**config.mk**
```make
export PLATFORM = asap7
export DESIGN_NAME = dmem_arbiter_flat
export DESIGN_NICKNAME = d
export VERILOG_FILES = /design/src/rtl/dmem_arbiter_if.sv /design/src/rtl/dmem_arbiter.sv /design/src/flat_wrapper.sv
export SDC_FILE = /design/constraint.sdc
export NUM_CORES = 1
export LEC_CHECK = 0
export BUFFER_PORTS_ARGS = -buffer_cell BUFx2_ASAP7_75t_R
export CORE_MARGIN = 2
export CORE_UTILIZATION = 39
export CORNER = WC
export DETAILED_ROUTE_END_ITERATION = 10
export PLACE_DENSITY = 0.79
export SYNTH_ARGS = -nofsm -noshare
export SYNTH_HDL_FRONTEND = slang
export SYNTH_SLANG_ARGS = --single-unit
```
**constraint.sdc**
```tcl
# times in ps, capacitances in fF
create_clock -name clk -period 550 [get_ports clk]
set_input_delay 137.5 -clock clk [delete_from_list [all_inputs] [get_ports clk]]
set_output_delay 137.5 -clock clk [all_outputs]
set_load 2 [all_outputs]
```
**src/rtl/dmem_arbiter_if.sv**
```systemverilog
// Bundle of CPU, debug-master and data-memory signals around the dmem arbiter.
// slave = arbiter side; master = the CPU/debug/memory environment.
interface dmem_arbiter_if #(
  parameter int ADDR_W = 32,
  parameter int DATA_W = 32
);
  logic              cpu_req;
  logic              cpu_we;
  logic [ADDR_W-1:0] cpu_addr;
  logic [DATA_W-1:0] cpu_wdata;
  logic [DATA_W-1:0] cpu_rdata;
  logic              cpu_stall;
  logic              dbg_req;
  logic              dbg_we;
  logic [ADDR_W-1:0] dbg_addr;
  logic [DATA_W-1:0] dbg_wdata;
  logic              dbg_gnt;
  logic              dbg_rvalid;
  logic [DATA_W-1:0] dbg_rdata;
  logic              mem_write;
  logic [ADDR_W-1:0] mem_addr;
  logic [DATA_W-1:0] mem_wdata;
  logic [DATA_W-1:0] mem_rdata;

  modport slave (
    input  cpu_req, cpu_we, cpu_addr, cpu_wdata,
    input  dbg_req, dbg_we, dbg_addr, dbg_wdata,
    input  mem_rdata,
    output cpu_rdata, cpu_stall, dbg_gnt, dbg_rvalid, dbg_rdata,
    output mem_write, mem_addr, mem_wdata
  );

  modport master (
    output cpu_req, cpu_we, cpu_addr, cpu_wdata,
    output dbg_req, dbg_we, dbg_addr, dbg_wdata,
    output mem_rdata,
    input  cpu_rdata, cpu_stall, dbg_gnt, dbg_rvalid, dbg_rdata,
    input  mem_write, mem_addr, mem_wdata
  );
endinterface

```
**src/rtl/dmem_arbiter.sv**
```systemverilog
// Per-cycle arbiter sharing single-port data memory between the CPU load/store
// path and a debug master; debug wins contention until MAX_HOLD, then the CPU.
module dmem_arbiter #(
  parameter int ADDR_W   = 32,
  parameter int DATA_W   = 32,
  parameter int MAX_HOLD = 4
) (
  input logic          clk,
  input logic          rst,
  dmem_arbiter_if.slave bus
);
  localparam logic [3:0] HOLD_MAX = 4'(MAX_HOLD);

  logic [3:0]        r_hold_cnt;
  logic              r_dbg_rvalid;
  logic [DATA_W-1:0] r_dbg_rdata;

  logic              w_dbg_own;
  logic              w_cpu_own;
  logic              w_dbg_rd;
  logic [ADDR_W-1:0] w_addr;
  logic [DATA_W-1:0] w_wdata;
  logic              w_we;

  always_comb begin
    w_dbg_own = bus.dbg_req & (~bus.cpu_req | (r_hold_cnt < HOLD_MAX));
    w_cpu_own = bus.cpu_req & ~w_dbg_own;
    w_dbg_rd  = w_dbg_own & ~bus.dbg_we;
    // With no owner the CPU side still drives address/data; only the strobe drops.
    w_addr    = w_dbg_own ? bus.dbg_addr  : bus.cpu_addr;
    w_wdata   = w_dbg_own ? bus.dbg_wdata : bus.cpu_wdata;
    w_we      = w_dbg_own ? bus.dbg_we    : (w_cpu_own & bus.cpu_we);
  end

  assign bus.mem_addr   = w_addr;
  assign bus.mem_wdata  = w_wdata;
  assign bus.mem_write  = w_we & ~rst;
  assign bus.dbg_gnt    = w_dbg_own & ~rst;
  assign bus.cpu_stall  = bus.cpu_req & ~w_cpu_own & ~rst;
  assign bus.cpu_rdata  = bus.mem_rdata;
  assign bus.dbg_rvalid = r_dbg_rvalid;
  assign bus.dbg_rdata  = r_dbg_rdata;

  always_ff @(posedge clk or posedge rst) begin
    if (rst) begin
      r_hold_cnt   <= '0;
      r_dbg_rvalid <= 1'b0;
      r_dbg_rdata  <= '0;
    end else begin
      // Counts consecutive debug wins over a waiting CPU.
      if (w_dbg_own & bus.cpu_req)
        r_hold_cnt <= (r_hold_cnt == HOLD_MAX) ? r_hold_cnt : r_hold_cnt + 4'd1;
      else
        r_hold_cnt <= '0;
      r_dbg_rvalid <= w_dbg_rd;
      if (w_dbg_rd)
        r_dbg_rdata <= bus.mem_rdata;
    end
  end
endmodule

```
**src/flat_wrapper.sv**
```systemverilog
// flat-port wrapper written by rule: the top's interface ports become plain ports
module dmem_arbiter_flat 
#(
  parameter int ADDR_W   = 32,
  parameter int DATA_W   = 32,
  parameter int MAX_HOLD = 4
)
  (clk, rst, bus_cpu_req, bus_cpu_we, bus_cpu_addr, bus_cpu_wdata, bus_dbg_req, bus_dbg_we, bus_dbg_addr, bus_dbg_wdata, bus_mem_rdata, bus_cpu_rdata, bus_cpu_stall, bus_dbg_gnt, bus_dbg_rvalid, bus_dbg_rdata, bus_mem_write, bus_mem_addr, bus_mem_wdata);
  dmem_arbiter_if #(.ADDR_W(ADDR_W), .DATA_W(DATA_W)) bus_i ();
  input logic clk;
  input logic rst;
  input wire logic [$bits(bus_i.cpu_req)-1:0] bus_cpu_req;
  input wire logic [$bits(bus_i.cpu_we)-1:0] bus_cpu_we;
  input wire logic [$bits(bus_i.cpu_addr)-1:0] bus_cpu_addr;
  input wire logic [$bits(bus_i.cpu_wdata)-1:0] bus_cpu_wdata;
  input wire logic [$bits(bus_i.dbg_req)-1:0] bus_dbg_req;
  input wire logic [$bits(bus_i.dbg_we)-1:0] bus_dbg_we;
  input wire logic [$bits(bus_i.dbg_addr)-1:0] bus_dbg_addr;
  input wire logic [$bits(bus_i.dbg_wdata)-1:0] bus_dbg_wdata;
  input wire logic [$bits(bus_i.mem_rdata)-1:0] bus_mem_rdata;
  output wire logic [$bits(bus_i.cpu_rdata)-1:0] bus_cpu_rdata;
  output wire logic [$bits(bus_i.cpu_stall)-1:0] bus_cpu_stall;
  output wire logic [$bits(bus_i.dbg_gnt)-1:0] bus_dbg_gnt;
  output wire logic [$bits(bus_i.dbg_rvalid)-1:0] bus_dbg_rvalid;
  output wire logic [$bits(bus_i.dbg_rdata)-1:0] bus_dbg_rdata;
  output wire logic [$bits(bus_i.mem_write)-1:0] bus_mem_write;
  output wire logic [$bits(bus_i.mem_addr)-1:0] bus_mem_addr;
  output wire logic [$bits(bus_i.mem_wdata)-1:0] bus_mem_wdata;
  assign bus_i.cpu_req = bus_cpu_req;
  assign bus_i.cpu_we = bus_cpu_we;
  assign bus_i.cpu_addr = bus_cpu_addr;
  assign bus_i.cpu_wdata = bus_cpu_wdata;
  assign bus_i.dbg_req = bus_dbg_req;
  assign bus_i.dbg_we = bus_dbg_we;
  assign bus_i.dbg_addr = bus_dbg_addr;
  assign bus_i.dbg_wdata = bus_dbg_wdata;
  assign bus_i.mem_rdata = bus_mem_rdata;
  assign bus_cpu_rdata = bus_i.cpu_rdata;
  assign bus_cpu_stall = bus_i.cpu_stall;
  assign bus_dbg_gnt = bus_i.dbg_gnt;
  assign bus_dbg_rvalid = bus_i.dbg_rvalid;
  assign bus_dbg_rdata = bus_i.dbg_rdata;
  assign bus_mem_write = bus_i.mem_write;
  assign bus_mem_addr = bus_i.mem_addr;
  assign bus_mem_wdata = bus_i.mem_wdata;
  dmem_arbiter #(.ADDR_W(ADDR_W), .DATA_W(DATA_W), .MAX_HOLD(MAX_HOLD)) u_core (.clk(clk), .rst(rst), .bus(bus_i));
endmodule
```
==> summary.txt, run 1 <==
Floorplan
  • Std-Cell Core Area: 97.6 sq um
  • Effective utilization at floorplan: 41.0%
  • Die H: 14.1 um
  • Total die area: 200 sq um
  • Number of placement rows: 36
  • Count of pins on the block boundary: 298
  • Chip width: 14.1 um

STA
  • Worst hold-check slack: 69.3 ps
  • RSZ-0062 raised after global routing: yes
  • Setup Skew: 6.51 ps
  • Total setup violations reported at the end of the flow: 0
  • Portion of the clock cycle consumed by the worst path in the final layout: 99.1%
  • Relative slew margins: 41.5%
  • Final Critical Period: 545 ps
  • Achievable clock frequency: 1.84 GHz
  • Worst Max-Slew Pin Slew: 187 ps
  • Number of pins with negative max-slew slack in the final report: 0
  • Fin. Hold Viols: 0
  • Final worst setup slack: 5.16 ps

Setup path
  • Data required time of the worst path: 413 ps
  • Worst Path Max Fanout: 29
  • Critical Path Start Type: flop
  • Worst Setup End Kind: output pin
  • WS Path Type: reg -> out
  • Arrival time reported for the critical path endpoint: 407 ps

Placed design
  • GP Congestion: 0.552
  • Placement-stage worst setup slack: 24.4 ps
  • Area post-placement: 60.7 sq um
  • Detailed-placement wirelength estimate: 1550 um
  • Count of input and output buffers: 297

Synth
  • Most frequent cell after synthesis: AND2x2
  • Dominant register cell in the synthesized netlist: DFFASRHQNx1
  • Synthesized netlist cell count: 332
  • Synthesized-area fraction occupied by ao, oa, aoi and oai cells: 24.9%
  • Share of Yosys cell area claimed by the top area cell type: 34.1%
  • Yosys cell types: 23
  • List of most frequent post-synthesis cells: AND2x2 (66), AO21x2 (39), BUFx2 (37)
  • Largest family of logic cells by synthesized area: compound AO/OA/AOI/OAI gates
  • Async SR Flop Fraction: 100%
  • Register area share after synthesis: 34.1%
  • Xor/xnor cell area share of the yosys netlist: 0.400%
  • Largest cells by area after synthesis: DFFASRHQNx1 (34%), AND2x2 (14%), AO21x2 (9.9%)
  • Netlist area before placement: 40.1 sq um
  • Register bit total from synthesis: 36
  • Mean post-synth cell area: 0.121 sq um
  • Number of warnings reported in the yosys synthesis log: 1
  • Simple-Gate Fraction of Synth Area: 22.9%
  • Adder-cell area share of the yosys netlist: 0%
  • Area leader, netlist: DFFASRHQNx1

CTS
  • Clock root buffer master: BUFx2
  • Worst-path clk slew: 56 ps
  • H-tree level count: 2
  • Later-pin clock latency in the skew report: 77 ps
  • CTS max path bufs: 2
  • Total clock sinks: 36
  • Clock tree from TritonCTS: built
  • Number of clock buffers inserted by TritonCTS: 5

Detailed routing
  • Detail Route M4 WL: 369 um
  • Via count: 4262
  • M3 wire len: 689 um
  • Routed M2 length: 558 um
  • Via count normalized by instance count: 6.07
  • Starting DRT DRC Count: 67
  • Total Wirelength: 1750 um
  • Remaining design rule violation count: 0
  • WL/cell: 2.50 um
  • Antenna violation net count after detailed routing: 0
  • Number of iterations in the first detailed-routing pass: 4

GRT
  • Overall Global Routing Usage: 9.96%
  • Vias in the first global route: 3937
  • Maximum number of pins on one net before global-route repair: 40
  • Wire length of the first global-routing pass: 2450 um
  • Remaining global-route overflow: 0

Worst hold path
  • Class of the worst hold path: in -> async

Cells and area
  • Area growth, synth to finish: 54.9%
  • Layout cell share with drive strength beyond 1: 78.1%
  • Area of combinational cells with multiple inputs: 19.3 sq um
  • Nets@finish: 795
  • Layout fillers: 548
  • Finished layout cell area: 62.0 sq um
  • Footprint of the flip-flops and latches: 13.6 sq um
  • Diode count: 0

Run
  • Max-cap check violation count: 0

Power
  • Standby leakage power: 0.698 uW
  • Worst IR drop on VDD: 0.00114 V
  • Final total power: 196 uW
  • Power density over the cells: 3160 nW/um^2

Status
  • Run status: finished, final reports clean
-- cells by family after synthesis --
group	Yosys count
simple gates	104
other cells	1
buf+inv	90
xor+xnor	1
compound gates	100
flops	36
-- layout make-up --
| type | count | share of cell area (%) |
|---|---|---|
| Multi-Input combinational cell | 205 | 31.1 |
| Tie cell | 36 | 2.54 |
| Sequential cell | 36 | 22.0 |
| Clock inverter | 1 | 0.165 |
| Timing Repair Buffer | 308 | 36.7 |
| Tap cell | 72 | 3.39 |
| Inverter | 37 | 2.77 |
| Clock buffer | 7 | 1.25 |
-- power by group --
group / switching (uW) / leakage, uW / internal (uW)
Clock: 20.5 / 0.0150 / 20.2
Combinational: 41.5 / 0.590 / 50.4
Sequential: 2.30 / 0.0930 / 60.3
-- layer usage --
metal	track usage, %	up-vias	part of all wire [%]
M1	-	1573	-
M2	18.8	2120	32
M3	17.7	450	39
M4	9.01	119	21
M5	4.10	0	7.8
M6	0	0	0
M7	0	-	0
-- state kept, by name, summed over array words and instances (netlist names) --
signal,cells
u_core.bus.dbg_rdata,32
u_core.bus.dbg_rvalid,1
u_core.r_hold_cnt,3
-- cells in the final DEF, fill, tap and decap left out, types with 2 or more instances in the layout --
cell / n
INVx2: 2
INVx1: 33
OA21x2: 32
BUFx10: 3
AO21x2: 40
BUFx3: 4
AND4x1: 4
OR2x2: 32
AO21x1: 25
DFFASRHQNx1: 36
BUFx2: 306
BUFx6f: 2
AND2x2: 66
TIEHIx1: 36
-- worst paths after layout --
kind	end	cells past startpoint	slack, ps	start
min in group clk	u_core.r_hold_cnt[2]	2	95	bus_cpu_req
max in group asynchronous	u_core.bus.dbg_rdata[16]	3	328	rst
worst min register to register	u_core.bus.dbg_rdata[24]	2	104	u_core.bus.dbg_rdata[24]
worst max-delay path	bus_mem_addr[6]	6	5	u_core.r_hold_cnt[2]
worst max register to register	u_core.bus.dbg_rdata[20]	5	120	u_core.r_hold_cnt[2]
worst min-delay path	u_core.bus.dbg_rdata[6]	2	69	rst
-- stage by stage --
step / setup TNS [ps] / util, % / instances
6_report: 0 / 63.5 / 702
5_1_grt: -412 / 63.5 / 702
4_1_cts: 0 / 63.3 / 699
3_3_place_gp: 0 / 62.2 / 690
2_1_floorplan: 0 / - / 367
3_5_place_dp: 0 / 62.2 / 690
-- critical path: stages, from the launching register on --
cell         delay [ps]
DFFASRHQNx1         112
INVx3                21
AOI21x1              28
BUFx10               53
AND2x2               38
AO21x2               37
BUFx2                34
-- repair_timing --
action	CTS	global route
hold buffers	0	0
pin swaps	1	0
cloned	1	0
endpoints found under the setup margin	58	65
gates resized for setup	6	2
setup buffers	0	3
(Power assumes the default switching activity.)
==> run 2: changes to the inputs <==
--- a/config.mk
+++ b/config.mk
@@ -10,7 +10,7 @@
 export CORE_UTILIZATION = 39
 export CORNER = WC
 export DETAILED_ROUTE_END_ITERATION = 10
-export PLACE_DENSITY = 0.79
+export PLACE_DENSITY = 0.78
 export SYNTH_ARGS = -nofsm -noshare
 export SYNTH_HDL_FRONTEND = slang
 export SYNTH_SLANG_ARGS = --single-unit
==> summary.txt, run 2 (synthesis results as in run 1) <==
STA
  • Number of pins with negative max-slew slack in the final report: 0 (unchanged)
  • Setup Skew: 6.27 ps (-0.242 ps)
  • Worst Max-Slew Pin Slew: 179 ps (-8.13 ps)
  • Relative slew margins: 44.0% (+2.5 points)
  • Final Critical Period: 550 ps (+5.46 ps)
  • Fin. Hold Viols: 0 (unchanged)
  • Portion of the clock cycle consumed by the worst path in the final layout: 100% (+0.99 points)
  • Fin Setup TNS: -0.295 ps (-0.295 ps)
  • RSZ-0062 raised after global routing: yes
  • Final worst setup slack: -0.295 ps (-5.46 ps)
  • Achievable clock frequency: 1.82 GHz (-0.99%)
  • Total setup violations reported at the end of the flow: 1 (+1)
  • Worst hold-check slack: 68.5 ps (-0.833 ps)

Cells and area
  • Most frequent cells in the layout: BUFx2 (282), AND2x2 (65), AO21x2 (40), DFFASRHQNx1 (36), TIEHIx1 (36)
  • Most frequent standard cell in the layout excluding fill and tap cells: BUFx2
  • Area growth, synth to finish: 59.6%
  • Layout fillers: 526 (-4.0%)
  • Layout cell share with drive strength beyond 1: 78.2% (+0.10 points)
  • Area of combinational cells with multiple inputs: 19.4 sq um (+0.30%)
  • Footprint of the flip-flops and latches: 13.6 sq um (unchanged)
  • Diode count: 0 (unchanged)
  • Nets@finish: 798 (+0.38%)
  • Utilization of the core after routing: 65.5% (+2.0 points)
  • Finished layout cell area: 63.9 sq um (+3.1%)
  • Flip-flop count of the largest register after layout: 32 (unchanged)

Placed design
  • Count of input and output buffers: 297 (unchanged)
  • GP Congestion: 0.563 (+1.9%)
  • Area post-placement: 60.8 sq um (+0.12%)
  • Detailed-placement wirelength estimate: 1530 um (-0.93%)
  • Placement-stage worst setup slack: 25.3 ps (+0.896 ps)

Setup path
  • Worst R2R End: u_core.bus.dbg_rdata[22]
  • CP startpoint: u_core.r_hold_cnt[2]
  • Worst Path Max Fanout: 10 (-66%)
  • Worst-case register-to-register setup slack: 146 ps (+26 ps)
  • WS Path Type: reg -> out
  • Critical Path Start Type: flop
  • Worst Setup End Kind: output pin
  • Data required time of the worst path: 413 ps (about the same)
  • Arrival time reported for the critical path endpoint: 413 ps (+5 ps)
  • Critical path capture point: bus_mem_wdata[28]
  • Worst reg2reg path startpoint: u_core.r_hold_cnt[2]
  • Worst r2r path cells: 4 (-1)

Detailed routing
  • Detail Route M4 WL: 384 um (+4.1%)
  • Number of iterations in the first detailed-routing pass: 3 (-1)
  • Top routing layer in use: M5
  • Antenna violation net count after detailed routing: 0 (unchanged)
  • Total Wirelength: 1770 um (+1.1%)
  • Via count normalized by instance count: 6.01 (-0.99%)
  • WL/cell: 2.51 um (+0.65%)
  • Starting DRT DRC Count: 97 (+45%)
  • Remaining design rule violation count: 0 (unchanged)
  • M3 wire len: 682 um (-1.0%)
  • Routed M2 length: 553 um (-0.90%)
  • Via count: 4238 (-0.56%)

CTS
  • Later-pin clock latency in the skew report: 77 ps (about the same)
  • Clock root buffer master: BUFx2
  • Clock tree from TritonCTS: built
  • Worst-path clk slew: 55 ps (about the same)
  • Number of buffers inserted for hold repair after clock tree synthesis: 0 (unchanged)
  • Total clock sinks: 36 (unchanged)
  • CTS max path bufs: 2 (unchanged)
  • H-tree level count: 2 (unchanged)
  • Number of clock buffers inserted by TritonCTS: 5 (unchanged)

Power
  • Portion of total power attributed to the clock network: 20.0% (-0.8 points)
  • Cell-internal power: 134 uW (+2.3%)
  • Part of the total power dissipated in sequential elements: 31.3% (-0.7 points)
  • Switching power share of the total: 32.9% (+0.076 points)
  • Worst IR drop on VDD: 0.00140 V (+23%)
  • Standby leakage power: 0.745 uW (+6.8%)
  • Power density over the cells: 3140 nW/um^2 (-0.65%)
  • Total net switching power: 66.0 uW (+2.6%)
  • Combinational share of power: 48.7% (+1.5 points)

Status
  • Violated checks: setup timing
  • Run status: finished with violations

Run
  • Max-cap check violation count: 0 (unchanged)

GRT
  • Overall Global Routing Usage: 9.88% (-0.078 points)
  • Vias in the first global route: 3986 (+1.2%)
  • Wire length of the first global-routing pass: 2460 um (+0.16%)
  • Remaining global-route overflow: 0 (unchanged)
  • Maximum number of pins on one net before global-route repair: 35 (-13%)

Floorplan
  • Chip width: 14.1 um (unchanged)
  • Total die area: 200 sq um (unchanged)
  • Number of placement rows: 36 (unchanged)
  • Effective utilization at floorplan: 41.0% (unchanged)
  • Die H: 14.1 um (unchanged)
  • Std-Cell Core Area: 97.6 sq um (unchanged)
  • Count of pins on the block boundary: 298 (unchanged)

Worst hold path
  • Class of the worst hold path: in -> async
run 2: layout make-up:
| cell class | count | area share (%) |
|---|---|---|
| clock buffer | 7 | 1.16 |
| clock inverter | 1 | 0.182 |
| inverter | 37 | 2.69 |
| multi-input combinational | 205 | 30.3 |
| sequential | 36 | 21.3 |
| tap | 72 | 3.28 |
| tie | 36 | 2.46 |
| timing repair buffer | 311 | 38.6 |
run 2: critical path, stage by stage, from the launching register on:
cell and delay [ps]:
DFFASRHQNx1 113, INVx3 23, AOI21x1 20, BUFx6f 38, BUFx6f 35, AND2x2 31, AO21x2 38, BUFx2 35
run 2: worst min-delay path by stage:
stage,startpoint,endpoint,slack (ps),cells past startpoint
finish,rst,u_core.bus.dbg_rdata[24],68,2
global route,rst,u_core.bus.dbg_rdata[1],65,2
CTS,rst,u_core.bus.dbg_rdata[1],67,2
detailed placement,u_core.bus.dbg_rdata[2],u_core.bus.dbg_rdata[2],105,2
global placement,u_core.bus.dbg_rdata[30],u_core.bus.dbg_rdata[30],106,2
floorplan,u_core.r_hold_cnt[0],u_core.r_hold_cnt[0],105,1
run 2: what timing repair did:
item                       CTS  global route
hold endpoints to repair     0             0
setup endpoints to repair   65            65
pin swaps                    1             1
setup buffers                1             1
gates resized for setup      1            51
gates cloned                 0             5
run 2: stage by stage:
step	std cells	power [uW]
after global routing	705	208
after CTS	699	196
final	705	200
after global placement	690	156
after floorplan	367	120
after detailed placement	690	157
run 2: power by group through the flow:
stage | Clock [uW] | Combinational, uW | Sequential (uW)
final | 40.2 | 97.7 | 62.7
after global routing | 42.5 | 102 | 63.1
after CTS | 40.7 | 93.1 | 62.7
after detailed placement | 0 | 92.7 | 64.2
after global placement | 0 | 91.9 | 64.1
after floorplan | 0 | 56.2 | 63.9
run 2: routing by layer:
layer	track usage, %	vias up
M3	16.8	441
M6	0	0
M7	0	-
M2	18.0	2098
M4	9.97	120
M5	4.73	0
M1	-	1579
==> run 3: changes to the inputs <==
--- a/config.mk
+++ b/config.mk
@@ -6,11 +6,13 @@
 export NUM_CORES = 1
 export LEC_CHECK = 0
 export BUFFER_PORTS_ARGS = -buffer_cell BUFx2_ASAP7_75t_R
+export CELL_PAD_IN_SITES_DETAIL_PLACEMENT = 0
+export CELL_PAD_IN_SITES_GLOBAL_PLACEMENT = 1
 export CORE_MARGIN = 2
-export CORE_UTILIZATION = 39
+export CORE_UTILIZATION = 24
 export CORNER = WC
 export DETAILED_ROUTE_END_ITERATION = 10
-export PLACE_DENSITY = 0.78
+export PLACE_DENSITY = 0.75
 export SYNTH_ARGS = -nofsm -noshare
 export SYNTH_HDL_FRONTEND = slang
 export SYNTH_SLANG_ARGS = --single-unit
==> constraint.sdc (replaced) <==
# times in ps, capacitances in fF
create_clock -name clk -period 498 [get_ports clk]
set_input_delay 124.5 -clock clk [delete_from_list [all_inputs] [get_ports clk]]
set_output_delay 124.5 -clock clk [all_outputs]
set_load 2 [all_outputs]
==> summary.txt, run 3 (synthesis results as in run 1) <==
STA
  • Worst Max-Slew Pin Slew: 151 ps (-28.5 ps)
  • Relative slew margins: 52.9% (+8.9 points)
  • Final worst setup slack: -30.3 ps (-30.0 ps)
  • Total setup violations reported at the end of the flow: 65 (+64)
  • Final Critical Period: 528 ps
  • Achievable clock frequency: 1.89 GHz
  • Number of pins with negative max-slew slack in the final report: 0 (unchanged)
  • Fin. Hold Viols: 0 (unchanged)
  • Portion of the clock cycle consumed by the worst path in the final layout: 106%
  • Setup Skew: 5.47 ps (-0.803 ps)
  • RSZ-0062 raised after global routing: yes

Detailed routing
  • Via count normalized by instance count: 5.60 (-6.8%)
  • Antenna violation net count after detailed routing: 0 (unchanged)
  • Starting DRT DRC Count: 83 (-14%)
  • Remaining design rule violation count: 0 (unchanged)
  • Number of iterations in the first detailed-routing pass: 4 (+1)
  • Via count: 4062 (-4.2%)
  • Total Wirelength: 1660 um (-6.1%)
  • WL/cell: 2.30 um (-8.7%)

Setup path
  • Arrival time reported for the critical path endpoint: 404 ps (-9 ps)
  • Worst Path Max Fanout: 36 (+26)
  • Biggest cell delay along the critical path: 108 ps (-6 ps)
  • Cell breakdown of the critical path: INVx3 -> AOI21x1 -> BUFx10 -> AND2x2 -> AO21x2 -> BUFx2
  • CP max stage cell: DFFASRHQNx1
  • Data required time of the worst path: 374 ps (-39 ps)
  • Worst path bufs/invs: 3 (-1)
  • Critical Path Start Type: flop
  • WS Path Type: reg -> out
  • Worst-case register-to-register setup slack: 143 ps (-3 ps)
  • Worst Setup End Kind: output pin
  • Cell type group with the largest total delay on the critical path: flip-flops

Cells and area
  • Nets@finish: 796 (-0.25%)
  • Diode count: 0 (unchanged)
  • Flip-flop count of the largest register after layout: 32 (unchanged)
  • Most frequent cells in the layout: BUFx2 (303), AND2x2 (66), AO21x2 (40), DFFASRHQNx1 (36), TIEHIx1 (36)
  • Finished layout cell area: 62.9 sq um (-1.6%)
  • Layout cell share with drive strength beyond 1: 78.1% (about the same)
  • Area growth, synth to finish: 57.1%
  • Most frequent standard cell in the layout excluding fill and tap cells: BUFx2
  • Non-filler instance count after layout: 725 (+2.8%)

GRT
  • Overall Global Routing Usage: 6.65% (-3.2 points)
  • Vias in the first global route: 3968 (-0.45%)
  • Wire length of the first global-routing pass: 2380 um (-3.3%)
  • Maximum number of pins on one net before global-route repair: 37 (+5.7%)
  • Remaining global-route overflow: 0 (unchanged)

Placed design
  • Count of input and output buffers: 297 (unchanged)
  • Area post-placement: 61.9 sq um (+1.9%)
  • Placement-stage worst setup slack: 7.95 ps (-17.3 ps)
  • Placed cells: 717 (+3.9%)
  • GP Congestion: 0.566 (+0.53%)
  • Detailed-placement wirelength estimate: 1490 um (-2.7%)

Status
  • Run status: finished with violations
  • Violated checks: setup timing

Floorplan
  • Number of placement rows: 47 (+31%)
  • Die H: 16.9 um (+20%)
  • Count of pins on the block boundary: 298 (unchanged)
  • Chip width: 16.9 um (+20%)
  • Total die area: 286 sq um (+43%)
  • Effective utilization at floorplan: 24.6% (-16 points)
  • Std-Cell Core Area: 163 sq um (+67%)

Run
  • Max-cap check violation count: 0 (unchanged)

CTS
  • Number of buffers inserted for hold repair after clock tree synthesis: 0 (unchanged)
  • Post-CTS setup buffers: 0 (-1)
  • Later-pin clock latency in the skew report: 79 ps (about the same)
  • CTS max path bufs: 2 (unchanged)
  • Clock tree from TritonCTS: built
  • Number of clock buffers inserted by TritonCTS: 5 (unchanged)
  • Total clock sinks: 36 (unchanged)
  • Clock root buffer master: BUFx4
  • H-tree level count: 2 (unchanged)
  • Worst-path clk slew: 34 ps (-22 ps)

Power
  • Final total power: 215 uW (+7.0%)
  • Power density over the cells: 3410 nW/um^2 (+8.8%)
  • Worst IR drop on VDD: 0.00100 V (-29%)
  • Standby leakage power: 0.703 uW (-5.6%)

Worst hold path
  • Class of the worst hold path: in -> async
[run 3: cell count changes in the layout (fill, tap and decap cells not counted), moves of 5 or more]
cell	previous run	this run
BUFx4	0	5
BUFx3	11	0
BUFx6f	20	5
BUFx2	282	303
[run 3: repair_timing]
| action | 4_1_cts | 5_1_grt |
|---|---|---|
| gates resized for setup | 3 | 0 |
| endpoints found under the setup margin | 65 | 66 |
| endpoints found under the hold margin | 0 | 0 |
[run 3: worst paths after layout]
check,startpoint,to,cells past startpoint
hold reg to reg,u_core.bus.dbg_rdata[29],u_core.bus.dbg_rdata[29],2
setup reg to reg,u_core.r_hold_cnt[2],u_core.bus.dbg_rdata[18],5
max in group asynchronous,rst,u_core.bus.dbg_rdata[30],3
min in group clk,bus_mem_rdata[16],u_core.bus.dbg_rdata[16],3
setup / recovery,u_core.r_hold_cnt[2],bus_mem_addr[11],6
hold / removal,rst,u_core.r_hold_cnt[2],2
[run 3: metal layers]
layer,track usage (%),wire [um],vias to the layer above
M7,0,0,-
M6,0,0,0
M2,12.0,546,1965
M3,11.1,603,372
M4,5.56,295,150
M5,4.69,218,0
M1,-,-,1575
[run 3: cell type report]
cell class | instances | area (sq um)
tie cells | 36 | 1.57
well taps | 94 | 2.74
inverters | 37 | 1.72
clock inverters | 1 | 0.0875
clock buffers | 7 | 0.758
multi-input cells | 205 | 19.3
repair buffers | 309 | 23.1
flip-flops and latches | 36 | 13.6
fillers | 835 | 100
[run 3: power breakdown]
| part | leakage [uW] | switching (uW) | internal [uW] |
|---|---|---|---|
| clock | 0.0139 | 21.6 | 21.7 |
| combinational | 0.596 | 45.1 | 56.1 |
| sequential | 0.0930 | 2.47 | 66.9 |
[run 3: worst reg2reg max path: cells and delay by family, from the launching register on]
family          cells  stage delay [ps]
flops               1              107
simple gates        1               40
buf+inv             2               75
compound gates      2              103
[run 3: stage by stage]
stage          TNS, ps  hold slack [ps]  utilization, %
6_report         -1495             51.3            38.6
5_1_grt          -2529             49.2            38.6
4_1_cts          -1728             50.1            38.6
3_5_place_dp         0              106            38.0
3_3_place_gp         0              106            38.0
2_1_floorplan        0              105               -
